**src/rtl/rf_write_scheduler.sv**
```systemverilog
// Register-file write scheduler: destination scoreboard plus a two-requester
// round-robin arbiter feeding a single registered register-file write port.
module rf_write_scheduler (
  input  logic        clk,
  input  logic        rst,
  input  logic        alloc_valid,
  input  logic [4:0]  alloc_rd,
  output logic        alloc_ready,
  input  logic [4:0]  rs1,
  input  logic [4:0]  rs2,
  output logic        rs1_busy,
  output logic        rs2_busy,
  input  logic        req0_valid,
  input  logic [4:0]  req0_rd,
  input  logic [31:0] req0_data,
  output logic        req0_ready,
  input  logic        req1_valid,
  input  logic [4:0]  req1_rd,
  input  logic [31:0] req1_data,
  output logic        req1_ready,
  output logic        rf_we,
  output logic [4:0]  rf_rd,
  output logic [31:0] rf_data
);

  typedef struct packed {
    logic [4:0]  rd;
    logic [31:0] data;
  } wb_req_t;

  logic [31:0] busy, busy_nxt;
  logic        last_gnt;   // 1: req1 was granted most recently
  logic        gnt0, gnt1, xfer, alloc_fire;
  wb_req_t     win;

  // Scoreboard lookups; x0 is never busy so it never stalls.
  assign alloc_ready = (alloc_rd == 5'd0) || !busy[alloc_rd];
  assign alloc_fire  = alloc_valid && alloc_ready && (alloc_rd != 5'd0);
  assign rs1_busy    = busy[rs1];
  assign rs2_busy    = busy[rs2];

  // Round-robin grant; a lone requester wins outright, ties go to the one not last served.
  always_comb begin
    gnt0 = 1'b0;
    gnt1 = 1'b0;
    if (!rst) begin
      if (req0_valid && (!req1_valid || last_gnt)) gnt0 = 1'b1;
      else if (req1_valid)                         gnt1 = 1'b1;
    end
  end

  assign req0_ready = gnt0;
  assign req1_ready = gnt1;
  assign xfer       = gnt0 | gnt1;
  assign win        = gnt1 ? wb_req_t'{req1_rd, req1_data} : wb_req_t'{req0_rd, req0_data};

  // Next scoreboard: clear on the write-port edge, then set so a same-index alloc wins.
  always_comb begin
    busy_nxt = busy;
    if (rf_we)      busy_nxt[rf_rd]    = 1'b0;
    if (alloc_fire) busy_nxt[alloc_rd] = 1'b1;
    busy_nxt[0] = 1'b0;
  end

  // Scoreboard and arbitration pointer state.
  always_ff @(posedge clk or posedge rst) begin
    if (rst) begin
      busy     <= '0;
      last_gnt <= 1'b1;
    end else begin
      busy <= busy_nxt;
      if (xfer) last_gnt <= gnt1;
    end
  end

  // Registered write port; writes to x0 are accepted but never reach the file.
  always_ff @(posedge clk or posedge rst) begin
    if (rst) begin
      rf_we   <= 1'b0;
      rf_rd   <= '0;
      rf_data <= '0;
    end else begin
      rf_we <= xfer && (win.rd != 5'd0);
      if (xfer) begin
        rf_rd   <= win.rd;
        rf_data <= win.data;
      end
    end
  end

endmodule

```
**config.mk**
```make
export PLATFORM = asap7
export DESIGN_NAME = rf_write_scheduler
export DESIGN_NICKNAME = d
export VERILOG_FILES = /design/src/rtl/rf_write_scheduler.sv
export SDC_FILE = /design/constraint.sdc
export NUM_CORES = 1
export LEC_CHECK = 0
export BUFFER_PORTS_ARGS = -buffer_cell BUFx3_ASAP7_75t_R
export CORE_UTILIZATION = 60
export CORNER = TC
export DETAILED_ROUTE_END_ITERATION = 12
export GPL_TIMING_DRIVEN = 0
export MAX_ROUTING_LAYER = M5
export PLACE_DENSITY_LB_ADDON = 0.15
export SETUP_SLACK_MARGIN = 30.0
export SLEW_MARGIN = 20
export SYNTH_ARGS = -nofsm -noshare
export SYNTH_HDL_FRONTEND = slang
export SYNTH_SLANG_ARGS = --single-unit
```
**constraint.sdc**
```tcl
# times in ps, capacitances in fF
create_clock -name clk -period 873 [get_ports clk]
set_input_delay 43.65 -clock clk [delete_from_list [all_inputs] [get_ports clk]]
set_output_delay 43.65 -clock clk [all_outputs]
set_load 5 [all_outputs]
```
**asap7_excerpts/config.mk**
```make
# Excerpt of asap7/config.mk
# A value set with ?= is a default, which the design's own settings replace.
export DONT_USE_CELLS          = *x1p*_ASAP7* *xp*_ASAP7*
export DONT_USE_CELLS          += SDF* ICG*
export IO_PLACER_H             ?= M4
export IO_PLACER_V             ?= M5
export PLACE_DENSITY ?= 0.60
export MIN_ROUTING_LAYER       ?= M2
export MIN_CLK_ROUTING_LAYER   ?= M4
export MAX_ROUTING_LAYER       ?= M7
```
**asap7_excerpts/tech.lef**
```lef
# Excerpt of asap7/lef/asap7_tech_1x_201209.lef
LAYER M2
  TYPE ROUTING ;
  DIRECTION HORIZONTAL ;
  WIDTH 0.018 ;
  PITCH 0.045 0.036 ;
END M2
LAYER M3
  TYPE ROUTING ;
  DIRECTION VERTICAL ;
  PITCH 0.036 ;
  WIDTH 0.018 ;
END M3
LAYER M4
  TYPE ROUTING ;
  DIRECTION HORIZONTAL ;
  PITCH 0.048 ;
  WIDTH 0.024 ;
END M4
LAYER M5
  TYPE ROUTING ;
  DIRECTION VERTICAL ;
  PITCH 0.048 ;
  WIDTH 0.024 ;
END M5
LAYER M6
  TYPE ROUTING ;
  DIRECTION HORIZONTAL ;
  PITCH 0.064 ;
  WIDTH 0.032 ;
END M6
LAYER M7
  TYPE ROUTING ;
  DIRECTION VERTICAL ;
  PITCH 0.064 ;
  WIDTH 0.032 ;
  TYPE ROUTING ;
  DIRECTION VERTICAL ;
END M7
# Excerpt of asap7/lef/asap7sc7p5t_28_R_1x_220121a.lef
SITE asap7sc7p5t
  CLASS CORE ;
  SIZE 0.054 BY 0.270 ;
END asap7sc7p5t
```
**asap7_excerpts/setRC.tcl**
```tcl
# Excerpt of asap7/setRC.tcl
# kohm/um and fF/um, for estimates until the routed wires are extracted.
set_layer_rc -layer M2 -resistance 4.62311E-02 -capacitance 1.84542E-01
set_layer_rc -layer M3 -resistance 3.63251E-02 -capacitance 1.53955E-01
set_layer_rc -layer M4 -resistance 2.03083E-02 -capacitance 1.89434E-01
set_layer_rc -layer M5 -resistance 1.93005E-02 -capacitance 1.71593E-01
set_layer_rc -layer M6 -resistance 1.18619E-02 -capacitance 1.76146E-01
set_layer_rc -layer M7 -resistance 1.25311E-02 -capacitance 1.47030E-01
set_wire_rc -signal -resistance 3.23151E-02 -capacitance 1.73323E-01
set_wire_rc -clock -resistance 5.13971E-02 -capacitance 1.44549E-01
```
**asap7_excerpts/cells.lib**
```liberty
/* Parts of the Liberty data used for synthesis and timing (excerpt, values as in the source).
   Cells: for some kinds of gate, the type with the most total area after synthesis (run 1). Some
   cells of the worst setup path after layout (run 1) are included. Delay tables are given for some
   arcs of that path, cut to the rows and columns near its slews and loads. The other tables are
   samples, cut to their first index points. Units and nominal conditions, the same in each file,
   are given once. Everything else is left out. */
/* asap7/lib/NLDM/asap7sc7p5t_INVBUF_RVT_TT_nldm_220122.lib.gz */
library (asap7sc7p5t_INVBUF_RVT_TT_nldm_211120) {
  delay_model : table_lookup;
  capacitive_load_unit (1,ff);
  leakage_power_unit : "1pW";
  time_unit : "1ps";
  voltage_unit : "1V";
  nom_temperature : 25;
  nom_voltage : 0.7;
  operating_conditions (PVT_0P7V_25C) {
    process : 1;
    temperature : 25;
    voltage : 0.7;
  }
  lu_table_template (delay_template_7x7_x1) {
    variable_1 : input_net_transition;
    variable_2 : total_output_net_capacitance;
  }
  cell (BUFx3_ASAP7_75t_R) {
    area : 0.08748;
    pin (Y) {
      direction : output;
      function : "A";
      max_capacitance : 92.16;
      timing () {
        related_pin : "A";
        timing_sense : positive_unate;
        timing_type : combinational;
        cell_rise (delay_template_7x7_x1) {
          index_1 ("10, 20, 40");
          index_2 ("2.88, 5.76");
          values ( \
            "19.5031, 23.7218", \
            "22.7706, 26.961", \
            "28.069, 32.3295" \
          );
        }
      }
    }
    pin (A) {
      direction : input;
      capacitance : 0.62959;
    }
  }
}
/* asap7/lib/NLDM/asap7sc7p5t_OA_RVT_TT_nldm_211120.lib.gz */
library (asap7sc7p5t_OA_RVT_TT_nldm_211120) {
  lu_table_template (delay_template_7x7_x1) {
    variable_1 : input_net_transition;
    variable_2 : total_output_net_capacitance;
  }
  cell (OA211x2_ASAP7_75t_R) {
    area : 0.11664;
    leakage_power () {
      value : 158.446;
    }
    pin (Y) {
      direction : output;
      function : "(A1 * B * C) + (A2 * B * C)";
      max_capacitance : 92.16;
    }
    pin (A1) {
      direction : input;
      capacitance : 0.488092;
    }
    pin (A2) {
      direction : input;
      capacitance : 0.516908;
    }
    pin (B) {
      direction : input;
      capacitance : 0.393812;
    }
    pin (C) {
      direction : input;
      capacitance : 0.404454;
    }
  }
  cell (OAI21x1_ASAP7_75t_R) {
    area : 0.11664;
    pin (Y) {
      direction : output;
      function : "(!A1 * !A2) + (!B)";
      max_capacitance : 46.08;
      timing () {
        related_pin : "A2";
        timing_sense : negative_unate;
        timing_type : combinational;
        cell_rise (delay_template_7x7_x1) {
          index_1 ("10, 20");
          index_2 ("0.72, 1.44, 2.88");
          values ( \
            "11.6909, 14.5349, 20.1832", \
            "14.1583, 17.2087, 22.8561" \
          );
        }
      }
    }
    pin (A1) {
      direction : input;
      capacitance : 1.1124;
    }
    pin (A2) {
      direction : input;
      capacitance : 0.952497;
    }
    pin (B) {
      direction : input;
      capacitance : 1.25069;
    }
  }
}
/* asap7/lib/NLDM/asap7sc7p5t_SEQ_RVT_TT_nldm_220123.lib */
library (asap7sc7p5t_SEQ_RVT_TT_nldm_220123) {
  lu_table_template (delay_template_7x7) {
    variable_1 : input_net_transition;
    variable_2 : total_output_net_capacitance;
  }
  power_lut_template (passive_power_template_7x1) {
    variable_1 : input_transition_time;
  }
  cell (DFFASRHQNx1_ASAP7_75t_R) {
    area : 0.37908;
    leakage_power () {
      value : 288.555;
    }
    pin (QN) {
      direction : output;
      function : "IQN";
      max_capacitance : 46.08;
      timing () {
        related_pin : "CLK";
        timing_sense : non_unate;
        timing_type : rising_edge;
        cell_rise (delay_template_7x7) {
          index_1 ("20, 40");
          index_2 ("2.88, 5.76");
          values ( \
            "70.0939, 84.197", \
            "75.668, 89.7751" \
          );
        }
      }
    }
    pin (CLK) {
      direction : input;
      capacitance : 0.462899;
      internal_power () {
        when : "(!D * !RESETN * !SETN * !QN)";
        rise_power (passive_power_template_7x1) {
          index_1 ("5, 10");
          values ( \
            "0.267014, 0.264108" \
          );
        }
      }
    }
    pin (D) {
      direction : input;
      capacitance : 0.561679;
    }
    pin (RESETN) {
      direction : input;
      capacitance : 0.73979;
    }
    pin (SETN) {
      direction : input;
      capacitance : 1.07945;
    }
    ff (IQN,IQNN) {
      clear : "!SETN";
      clocked_on : "CLK";
      next_state : "!D";
      preset : "!RESETN";
    }
  }
}
/* asap7/lib/NLDM/asap7sc7p5t_SIMPLE_RVT_TT_nldm_211120.lib.gz */
library (asap7sc7p5t_SIMPLE_RVT_TT_nldm_211120) {
  lu_table_template (delay_template_7x7_x1) {
    variable_1 : input_net_transition;
    variable_2 : total_output_net_capacitance;
  }
  cell (NAND2x1_ASAP7_75t_R) {
    area : 0.08748;
    leakage_power () {
      value : 91.2355;
    }
    pin (Y) {
      direction : output;
      function : "(!A) + (!B)";
      max_capacitance : 46.08;
      timing () {
        related_pin : "A";
        timing_sense : negative_unate;
        timing_type : combinational;
        cell_fall (delay_template_7x7_x1) {
          index_1 ("40, 80");
          index_2 ("0.72, 1.44");
          values ( \
            "13.2224, 16.3091", \
            "16.2852, 20.5129" \
          );
        }
      }
    }
    pin (A) {
      direction : input;
      capacitance : 0.990183;
    }
    pin (B) {
      direction : input;
      capacitance : 0.990331;
    }
  }
  cell (OR3x1_ASAP7_75t_R) {
    area : 0.08748;
    leakage_power () {
      value : 98.7865;
    }
    pin (Y) {
      direction : output;
      function : "(A) + (B) + (C)";
      max_capacitance : 46.08;
    }
    pin (A) {
      direction : input;
      capacitance : 0.591509;
    }
    pin (B) {
      direction : input;
      capacitance : 0.553062;
    }
    pin (C) {
      direction : input;
      capacitance : 0.553348;
    }
  }
}
```
## Cells and area after synthesis (run 1), for the excerpt's cell types

Cells by type:

| cell | number | total area (um2) |
|---|---|---|
| DFFASRHQNx1 | 70 | 26.536 |
| OA211x2 | 46 | 5.365 |
| OR3x1 | 57 | 4.986 |
| NAND2x1 | 51 | 4.461 |
| OAI21x1 | 4 | 0.467 |
| BUFx3 | 5 | 0.437 |
| other types (25) | 353 | 30.735 |
| total | 586 | 72.987 |

## Slew, load and delay along the final worst setup path (run 1)

Extracted parasitics: loads include the wires, and delays are computed at the effective capacitance, not at the whole load.

| launch | value |
|---|---|
| kind | reg-to-output |
| clock arrival at the launching flip-flop | 63.0 ps |

Arcs:

| cell | pins | transitions | wire delay to the input (ps) | input slew (ps) | fanout | output load (fF) | arc delay (ps) | arrival at the output (ps) |
|---|---|---|---|---|---|---|---|---|
| DFFASRHQNx1 | CLK to QN | rise to rise | 0.0 | 22.1 | 4 | 5.05 | 81.0 | 143.9 |
| NAND2x1 | A to Y | rise to fall | 0.7 | 59.9 | 1 | 0.43 | 13.3 | 157.9 |
| OA211x2 | B to Y | fall to fall | 0.0 | 12.1 | 1 | 1.24 | 36.9 | 194.9 |
| OAI21x1 | A2 to Y | fall to rise | 0.1 | 14.6 | 1 | 0.98 | 13.8 | 208.9 |
| AND4x2 | D to Y | rise to rise | 0.2 | 17.2 | 8 | 7.26 | 53.1 | 262.1 |
| AND4x2 | A to Y | rise to rise | 1.8 | 44.2 | 1 | 1.04 | 41.8 | 305.7 |
| BUFx3 | A to Y | rise to rise | 0.1 | 14.9 | 1 | 5.14 | 24.2 | 330.0 |

| end of the path | value |
|---|---|
| data arrival time | 330.5 ps |
| data required time | 829.4 ps |
| path slack | 498.9 ps |

==> results of run 1 <==
==> sequential cells by signal, indices dropped and copies added (netlist names) <==
name and flops:
rf_we 1, last_gnt 1, busy 31, rf_rd 5, rf_data 32
==> routing by layer <==
metal	GRT usage [%]	wire length [microns]	vias to the layer above
M7	-	0	-
M4	4.26	199	95
M2	26.2	579	3447
M5	4.37	93	0
M6	-	0	0
M3	30.0	998	515
M1	-	-	2435
==> timing repair <==
item | in CTS | in global routing
hold buffers | 31 | 8
setup buffers | 0 | 0
hold endpoints to repair | 31 | 14
==> critical path: cells and delay by family (launching register included) <==
kind	cells	cell delay [ps]
AOI/OAI and AO/OA	2	51
and+or+nand+nor	3	108
buffers and inverters	1	24
DFF	1	81
==> layout by cell type, fill, tap and decap left out, types with 2 or more instances in the layout <==
master	synthesis	routed
BUFx4f	3	3
BUFx3	5	139
AO33x2	2	2
AND2x2	39	39
OA21x2	40	40
AND3x1	47	47
AO21x1	18	18
AOI21x1	29	29
OR3x1	57	57
BUFx6f	5	5
NAND2x1	51	51
BUFx16f	0	2
AND4x2	4	4
BUFx2	22	64
INVx3	1	3
INVx1	69	69
BUFx4	0	9
AND4x1	4	4
TIEHIx1	1	70
AO32x2	5	5
AO21x2	10	10
DFFASRHQNx1	70	70
BUFx12f	3	3
OA211x2	46	46
OAI21x1	4	4
NOR2x1	43	43
NOR3x1	2	2
==> how the worst max path moves through the flow <==
stage,cells after the start,from,endpoint
after floorplan,8,rst,rf_data[5]$_DFFE_PP0P_
after global placement,9,rst,rf_data[19]$_DFFE_PP0P_
after detailed placement,9,rst,rf_data[23]$_DFFE_PP0P_
after CTS,6,busy[23]$_DFF_PP0_,alloc_ready
after global routing,11,rst,req1_ready
final,6,busy[10]$_DFF_PP0_,alloc_ready
==> power groups by stage <==
stage / sequential (mW) / combinational, mW / clock [mW]
floorplan: 0.163 / 0.156 / 0
global placement: 0.167 / 0.196 / 0
detailed placement: 0.168 / 0.200 / 0
CTS: 0.165 / 0.203 / 0.0652
global route: 0.168 / 0.214 / 0.0685
finish: 0.166 / 0.206 / 0.0653
==> area by class of cell <==
type | count | area share [%]
inverters | 71 | 3.32
repair buffers | 175 | 16.0
tie cells | 70 | 3.21
clock buffers | 14 | 1.59
plain buffers | 38 | 4.10
well taps | 80 | 2.45
multi-input cells | 406 | 41.3
flip-flops and latches | 70 | 27.9
clock inverters | 2 | 0.184
==> cell families after synthesis <==
| logic type | after synthesis | share of synthesized area (%) |
|---|---|---|
| buf+inv | 109 | 9.67 |
| other cells | 1 | 0.0599 |
| flops | 70 | 36.4 |
| simple gates | 251 | 30.6 |
| compound gates | 155 | 23.3 |
==> results.toml, run 1 <==
[global_routing]
grt_pass1_wl_microns = 2890
grt_max_degree = 74
track_usage_pct = 17.4
grt_pass1_vias = 6146
grt_overflow = 0

[sta]
hold_ws_ps = 5.29
drv_slew = 0
max_slew.worst_pin.slew_ps = 66.4
fmax_ghz = 2.67
fin_ws_ps = 499
fin_crit_sh_pct = 42.9
hold_viol_final = 0
setup_viol = 0
rsz0062_at_grt = "no"
slew_headroom_pct = 79.2
fin_skew_ps = 4.00
setup-tns-final_ps = 0
period_needed_ps = 374

[critical_path]
r2r_end = "busy[24]$_DFF_PP0_"
reg2reg_depth = 6
cp_slowest_cell = "DFFASRHQNx1"
slowest_delay_ps = 81
path_class = "flip-flop to output pin"
start_kind = "flip-flop"
end_kind = "output pin"
critPathRequiredTime_ps = 829
worst-path-max-fanout = 8
r2r_setup_slack_ps = 605
path_common_cell = "AND4x2"
path_cells = "NAND2x1 > OA211x2 > OAI21x1 > AND4x2 > AND4x2 > BUFx3"
worstReg2RegStart = "busy[10]$_DFF_PP0_"
worstPathArrival_ps = 330

[floorplan]
die_area_sq_um = 170
die_h_microns = 13.0
fp.dieW_microns = 13.0
ioPinCount = 137
start_util_pct = 61.6
num_rows = 40
core_area_sq_um = 118

[placed_design]
placed_cells = 869
gp_congestion = 0.652
hpwl_microns = 1420
port_buffers = 134
dpl_cell_area_sq_um = 90.1
pre_cts_slack_ps = 500

[synth]
synth_ff_type = "DFFASRHQNx1"
netlist-cell-type-count = 31
synth_seq_area_share_pct = 36.4
async_flop_share_pct = 100
synth_cells = 586
synth.most_common_cell = "DFFASRHQNx1"
syn_area_sq_um = 73.0
ys_ff_latch = 70
syn_area_per_cell_sq_um = 0.125
synth_top_area_share_pct = 36.4
synth_common_cells = "DFFASRHQNx1, INVx1, OR3x1"
yosys-top-cells-area = "DFFASRHQNx1, OA211x2, OR3x1"
synth_largest_area_cell = "DFFASRHQNx1"
ys_warn_count = 1

[hold_path]
hp-class = "input port to flip-flop"
worstHoldStart = "req1_valid"
hold_path_end = "last_gnt$_DFFE_PP1P_"
whs_path_depth = 3

[final_layout]
regArea_sq_um = 26.5
layout-drive-gt1-share_pct = 44.9
final_nets = 935
final_area_sq_um = 95.3
instances_no_fill = 926
multiInputGateArea_sq_um = 39.4
fin_util_pct = 80.5
syn_to_final_growth_pct = 30.5
fill_cells = 541
num_antenna_cells = 0

[clock_network]
clk_path_buf_depth = 2
clk_latency_ps = 63
cts_made_buffers = 9
cts_resized = 0
clock-sinks = 70
cts.clk_slew.worst_paths_ps = 22
cts_htree_levels = 3
cts_tree = "built"
cts_root_buf = "BUFx4"

[routing]
via_per_inst = 7.01
dr.first_iter.drc_count = 170
vias = 6492
route.detailed.drc = 0
wl_microns = 1870
wl_per_cell_microns = 2.02
drt_first_pass_iters = 4
ant_nets = 0

[pwr]
comb_power_share_pct = 47.2
clkPwrFrac_pct = 14.9
p_switching_mw = 0.170
leakage_nw = 71.6
seqPwrFrac_pct = 37.9
power_mw = 0.437
max-vdd-ir-drop_uv = 2940
p_int_mw = 0.268
p_per_area_nw_per_um2 = 4590
p_sw_share_pct = 38.8

[run]
max_cap_violations = 0

[status]
run_status = "finished clean"
Power figures use the tool's default switching activity.
==> run 2, diff against run 1 <==
--- a/config.mk
+++ b/config.mk
@@ -5,8 +5,9 @@
 export SDC_FILE = /design/constraint.sdc
 export NUM_CORES = 1
 export LEC_CHECK = 0
+export ABC_AREA = 1
 export BUFFER_PORTS_ARGS = -buffer_cell BUFx3_ASAP7_75t_R
-export CORE_UTILIZATION = 60
+export CORE_UTILIZATION = 55
 export CORNER = TC
 export DETAILED_ROUTE_END_ITERATION = 12
 export GPL_TIMING_DRIVEN = 0
==> constraint.sdc (replaced) <==
# times in ps, capacitances in fF
create_clock -name clk -period 350 [get_ports clk]
set_input_delay 17.5 -clock clk [delete_from_list [all_inputs] [get_ports clk]]
set_output_delay 17.5 -clock clk [all_outputs]
set_load 5 [all_outputs]
==> run 2 against run 1 <==
  * Total power increased by 130%
  * Routed wire length grew 11%
  * Critical path type unchanged
  * Combinational power grew 140%
  * Largest power group unchanged
  * Sequential share of layout area shrank 1.0 points
==> results.toml, run 2 <==
[status]
run_status = "finished clean"

[floorplan]
ioPinCount = 137
die_area_sq_um = 181
fp.dieW_microns = 13.4
num_rows = 42
die_h_microns = 13.4
core_area_sq_um = 129
start_util_pct = 55.8

[final_layout]
fill_cells = 583
final_common_cell = "BUFx2"
most-common-layout-cells = "BUFx2, BUFx3, INVx1"
num_antenna_cells = 0
largest_register = "rf_data"
layout-drive-gt1-share_pct = 37.7
regArea_sq_um = 26.5
multiInputGateArea_sq_um = 37.5
fin_util_pct = 76.6
final_nets = 978
syn_to_final_growth_pct = 37.2
largest_reg_flops = 32
largest_registers = "rf_data (32), busy (31), rf_rd (5)"

[critical_path]
reg2reg_depth = 8
r2r_setup_slack_ps = 63
worst-path-max-fanout = 4
r2r_end = "rf_data[9]$_DFFE_PP0P_"
worstReg2RegStart = "last_gnt$_DFFE_PP1P_"
start_kind = "flip-flop"
crit_start = "busy[9]$_DFF_PP0_"
worstPathArrival_ps = 289
critPathRequiredTime_ps = 333
path_class = "flip-flop to output pin"
crit_end = "alloc_ready"
end_kind = "output pin"

[sta]
drv_slew = 0
setup_viol = 0
fin_skew_ps = 4.48
fmax_ghz = 3.26
max_slew.worst_pin.slew_ps = 124
slew_headroom_pct = 61.1
hold_viol_final = 0
rsz0062_at_grt = "no"
fin_crit_sh_pct = 87.7
period_needed_ps = 307

[global_routing]
grt_pass1_wl_microns = 3280
grt_max_degree = 38
grt_overflow = 0
grt_pass1_vias = 6468
track_usage_pct = 18.8

[clock_network]
clk_path_buf_depth = 2
clk_latency_ps = 64
clock-sinks = 70
cts_tree = "built"
cts_root_buf = "BUFx4"
cts.clk_slew.worst_paths_ps = 24
cts_made_buffers = 9
cts_resized = 0
cts_htree_levels = 3

[pwr]
power_mw = 1.02
leakage_nw = 71.8
max-vdd-ir-drop_uv = 4010
p_per_area_nw_per_um2 = 10300

[routing]
ant_nets = 0
wl_per_cell_microns = 2.13
drt_first_pass_iters = 6
dr.first_iter.drc_count = 185
via_per_inst = 7.04
route.detailed.drc = 0
vias = 6852
wl_microns = 2070

[synth]
ys_warn_count = 1
yosys-top-cells-area = "DFFASRHQNx1, OAI21x1, AO21x1"
synth_largest_area_cell = "DFFASRHQNx1"
syn_area_per_cell_sq_um = 0.128
synth_top_area_share_pct = 36.8
syn_area_sq_um = 72.1
netlist-cell-type-count = 25
synth_common_cells = "INVx1, DFFASRHQNx1, AO21x1"
ys_ff_latch = 70
synth_ff_type = "DFFASRHQNx1"
synth_cells = 564
synth_seq_area_share_pct = 36.8
synth.most_common_cell = "INVx1"
async_flop_share_pct = 100

[run]
max_cap_violations = 0

[hold_path]
worstHoldStart = "req1_rd[2]"
hp-class = "input port to flip-flop"

[placed_design]
gp_congestion = 0.641
port_buffers = 131
hpwl_microns = 1480
==> run 2: logic make-up after synthesis <==
family | Yosys count | share of synthesized area (%)
compound gates | 219 | 33.6
flops | 70 | 36.8
simple gates | 146 | 18.4
other cells | 1 | 0.0607
buf+inv | 128 | 11.1
==> run 2: worst max-delay path, stage by stage, from the launching register on <==
cell	delay (ps)
DFFASRHQNx1	80
INVx1	21
NAND2x1	13
AOI21x1	15
OAI21x1	17
NAND2x2	16
NOR2x2	16
AND2x2	22
BUFx3	23
==> run 2: worst min path at each step <==
stage	to	slack, ps	cells after the start
3_5_place_dp	rf_data[8]$_DFFE_PP0P_	44	2
4_1_cts	rf_data[2]$_DFFE_PP0P_	2	4
6_report	rf_rd[2]$_DFFE_PP0P_	2	5
2_1_floorplan	rf_data[0]$_DFFE_PP0P_	28	1
5_1_grt	rf_data[24]$_DFFE_PP0P_	0.3	4
3_3_place_gp	rf_data[3]$_DFFE_PP0P_	43	2
==> run 2: per-stage QoR <==
step	cell area (sq um)	worst slack [ps]	setup TNS [ps]	hold slack, ps	std cells
finish	98.9	43.1	0	2.36	973
detailed placement	89.4	84.8	0	43.5	849
global route	98.9	33.8	0	0.331	973
floorplan	75.1	64.6	0	28.3	633
CTS	98.7	38.2	0	1.63	970
global placement	89.0	-16.4	-16.4	43.2	848
==> run 2: power breakdown <==
group          internal (mW)  switching [mW]
Combinational          0.224           0.266
Sequential             0.308          0.0589
Clock                 0.0735          0.0886
Total                  0.606           0.413
==> run 2: final cells by class <==
class | instances | area share (%)
clock buffers | 11 | 1.31
inverters | 89 | 4.11
clock inverters | 5 | 0.383
well taps | 84 | 2.48
flip-flops and latches | 70 | 26.8
repair buffers | 240 | 19.9
plain buffers | 39 | 4.01
multi-input cells | 365 | 37.9
tie cells | 70 | 3.09
==> run 2: timing repair <==
item                       in CTS  in global routing
setup endpoints to repair       0                  2
hold buffers                  105                  2
hold endpoints to repair       74                  2
setup buffers                   0                  1
==> run 2: routing by layer <==
metal	routed length, microns	track usage, %	part of all wire (%)	vias up
M7	0	-	0	-
M6	0	-	0	0
M5	62	3.43	3.0	0
M4	267	5.72	13	76
M3	1100	31.6	53	631
M2	646	29.2	31	3636
M1	-	-	-	2509
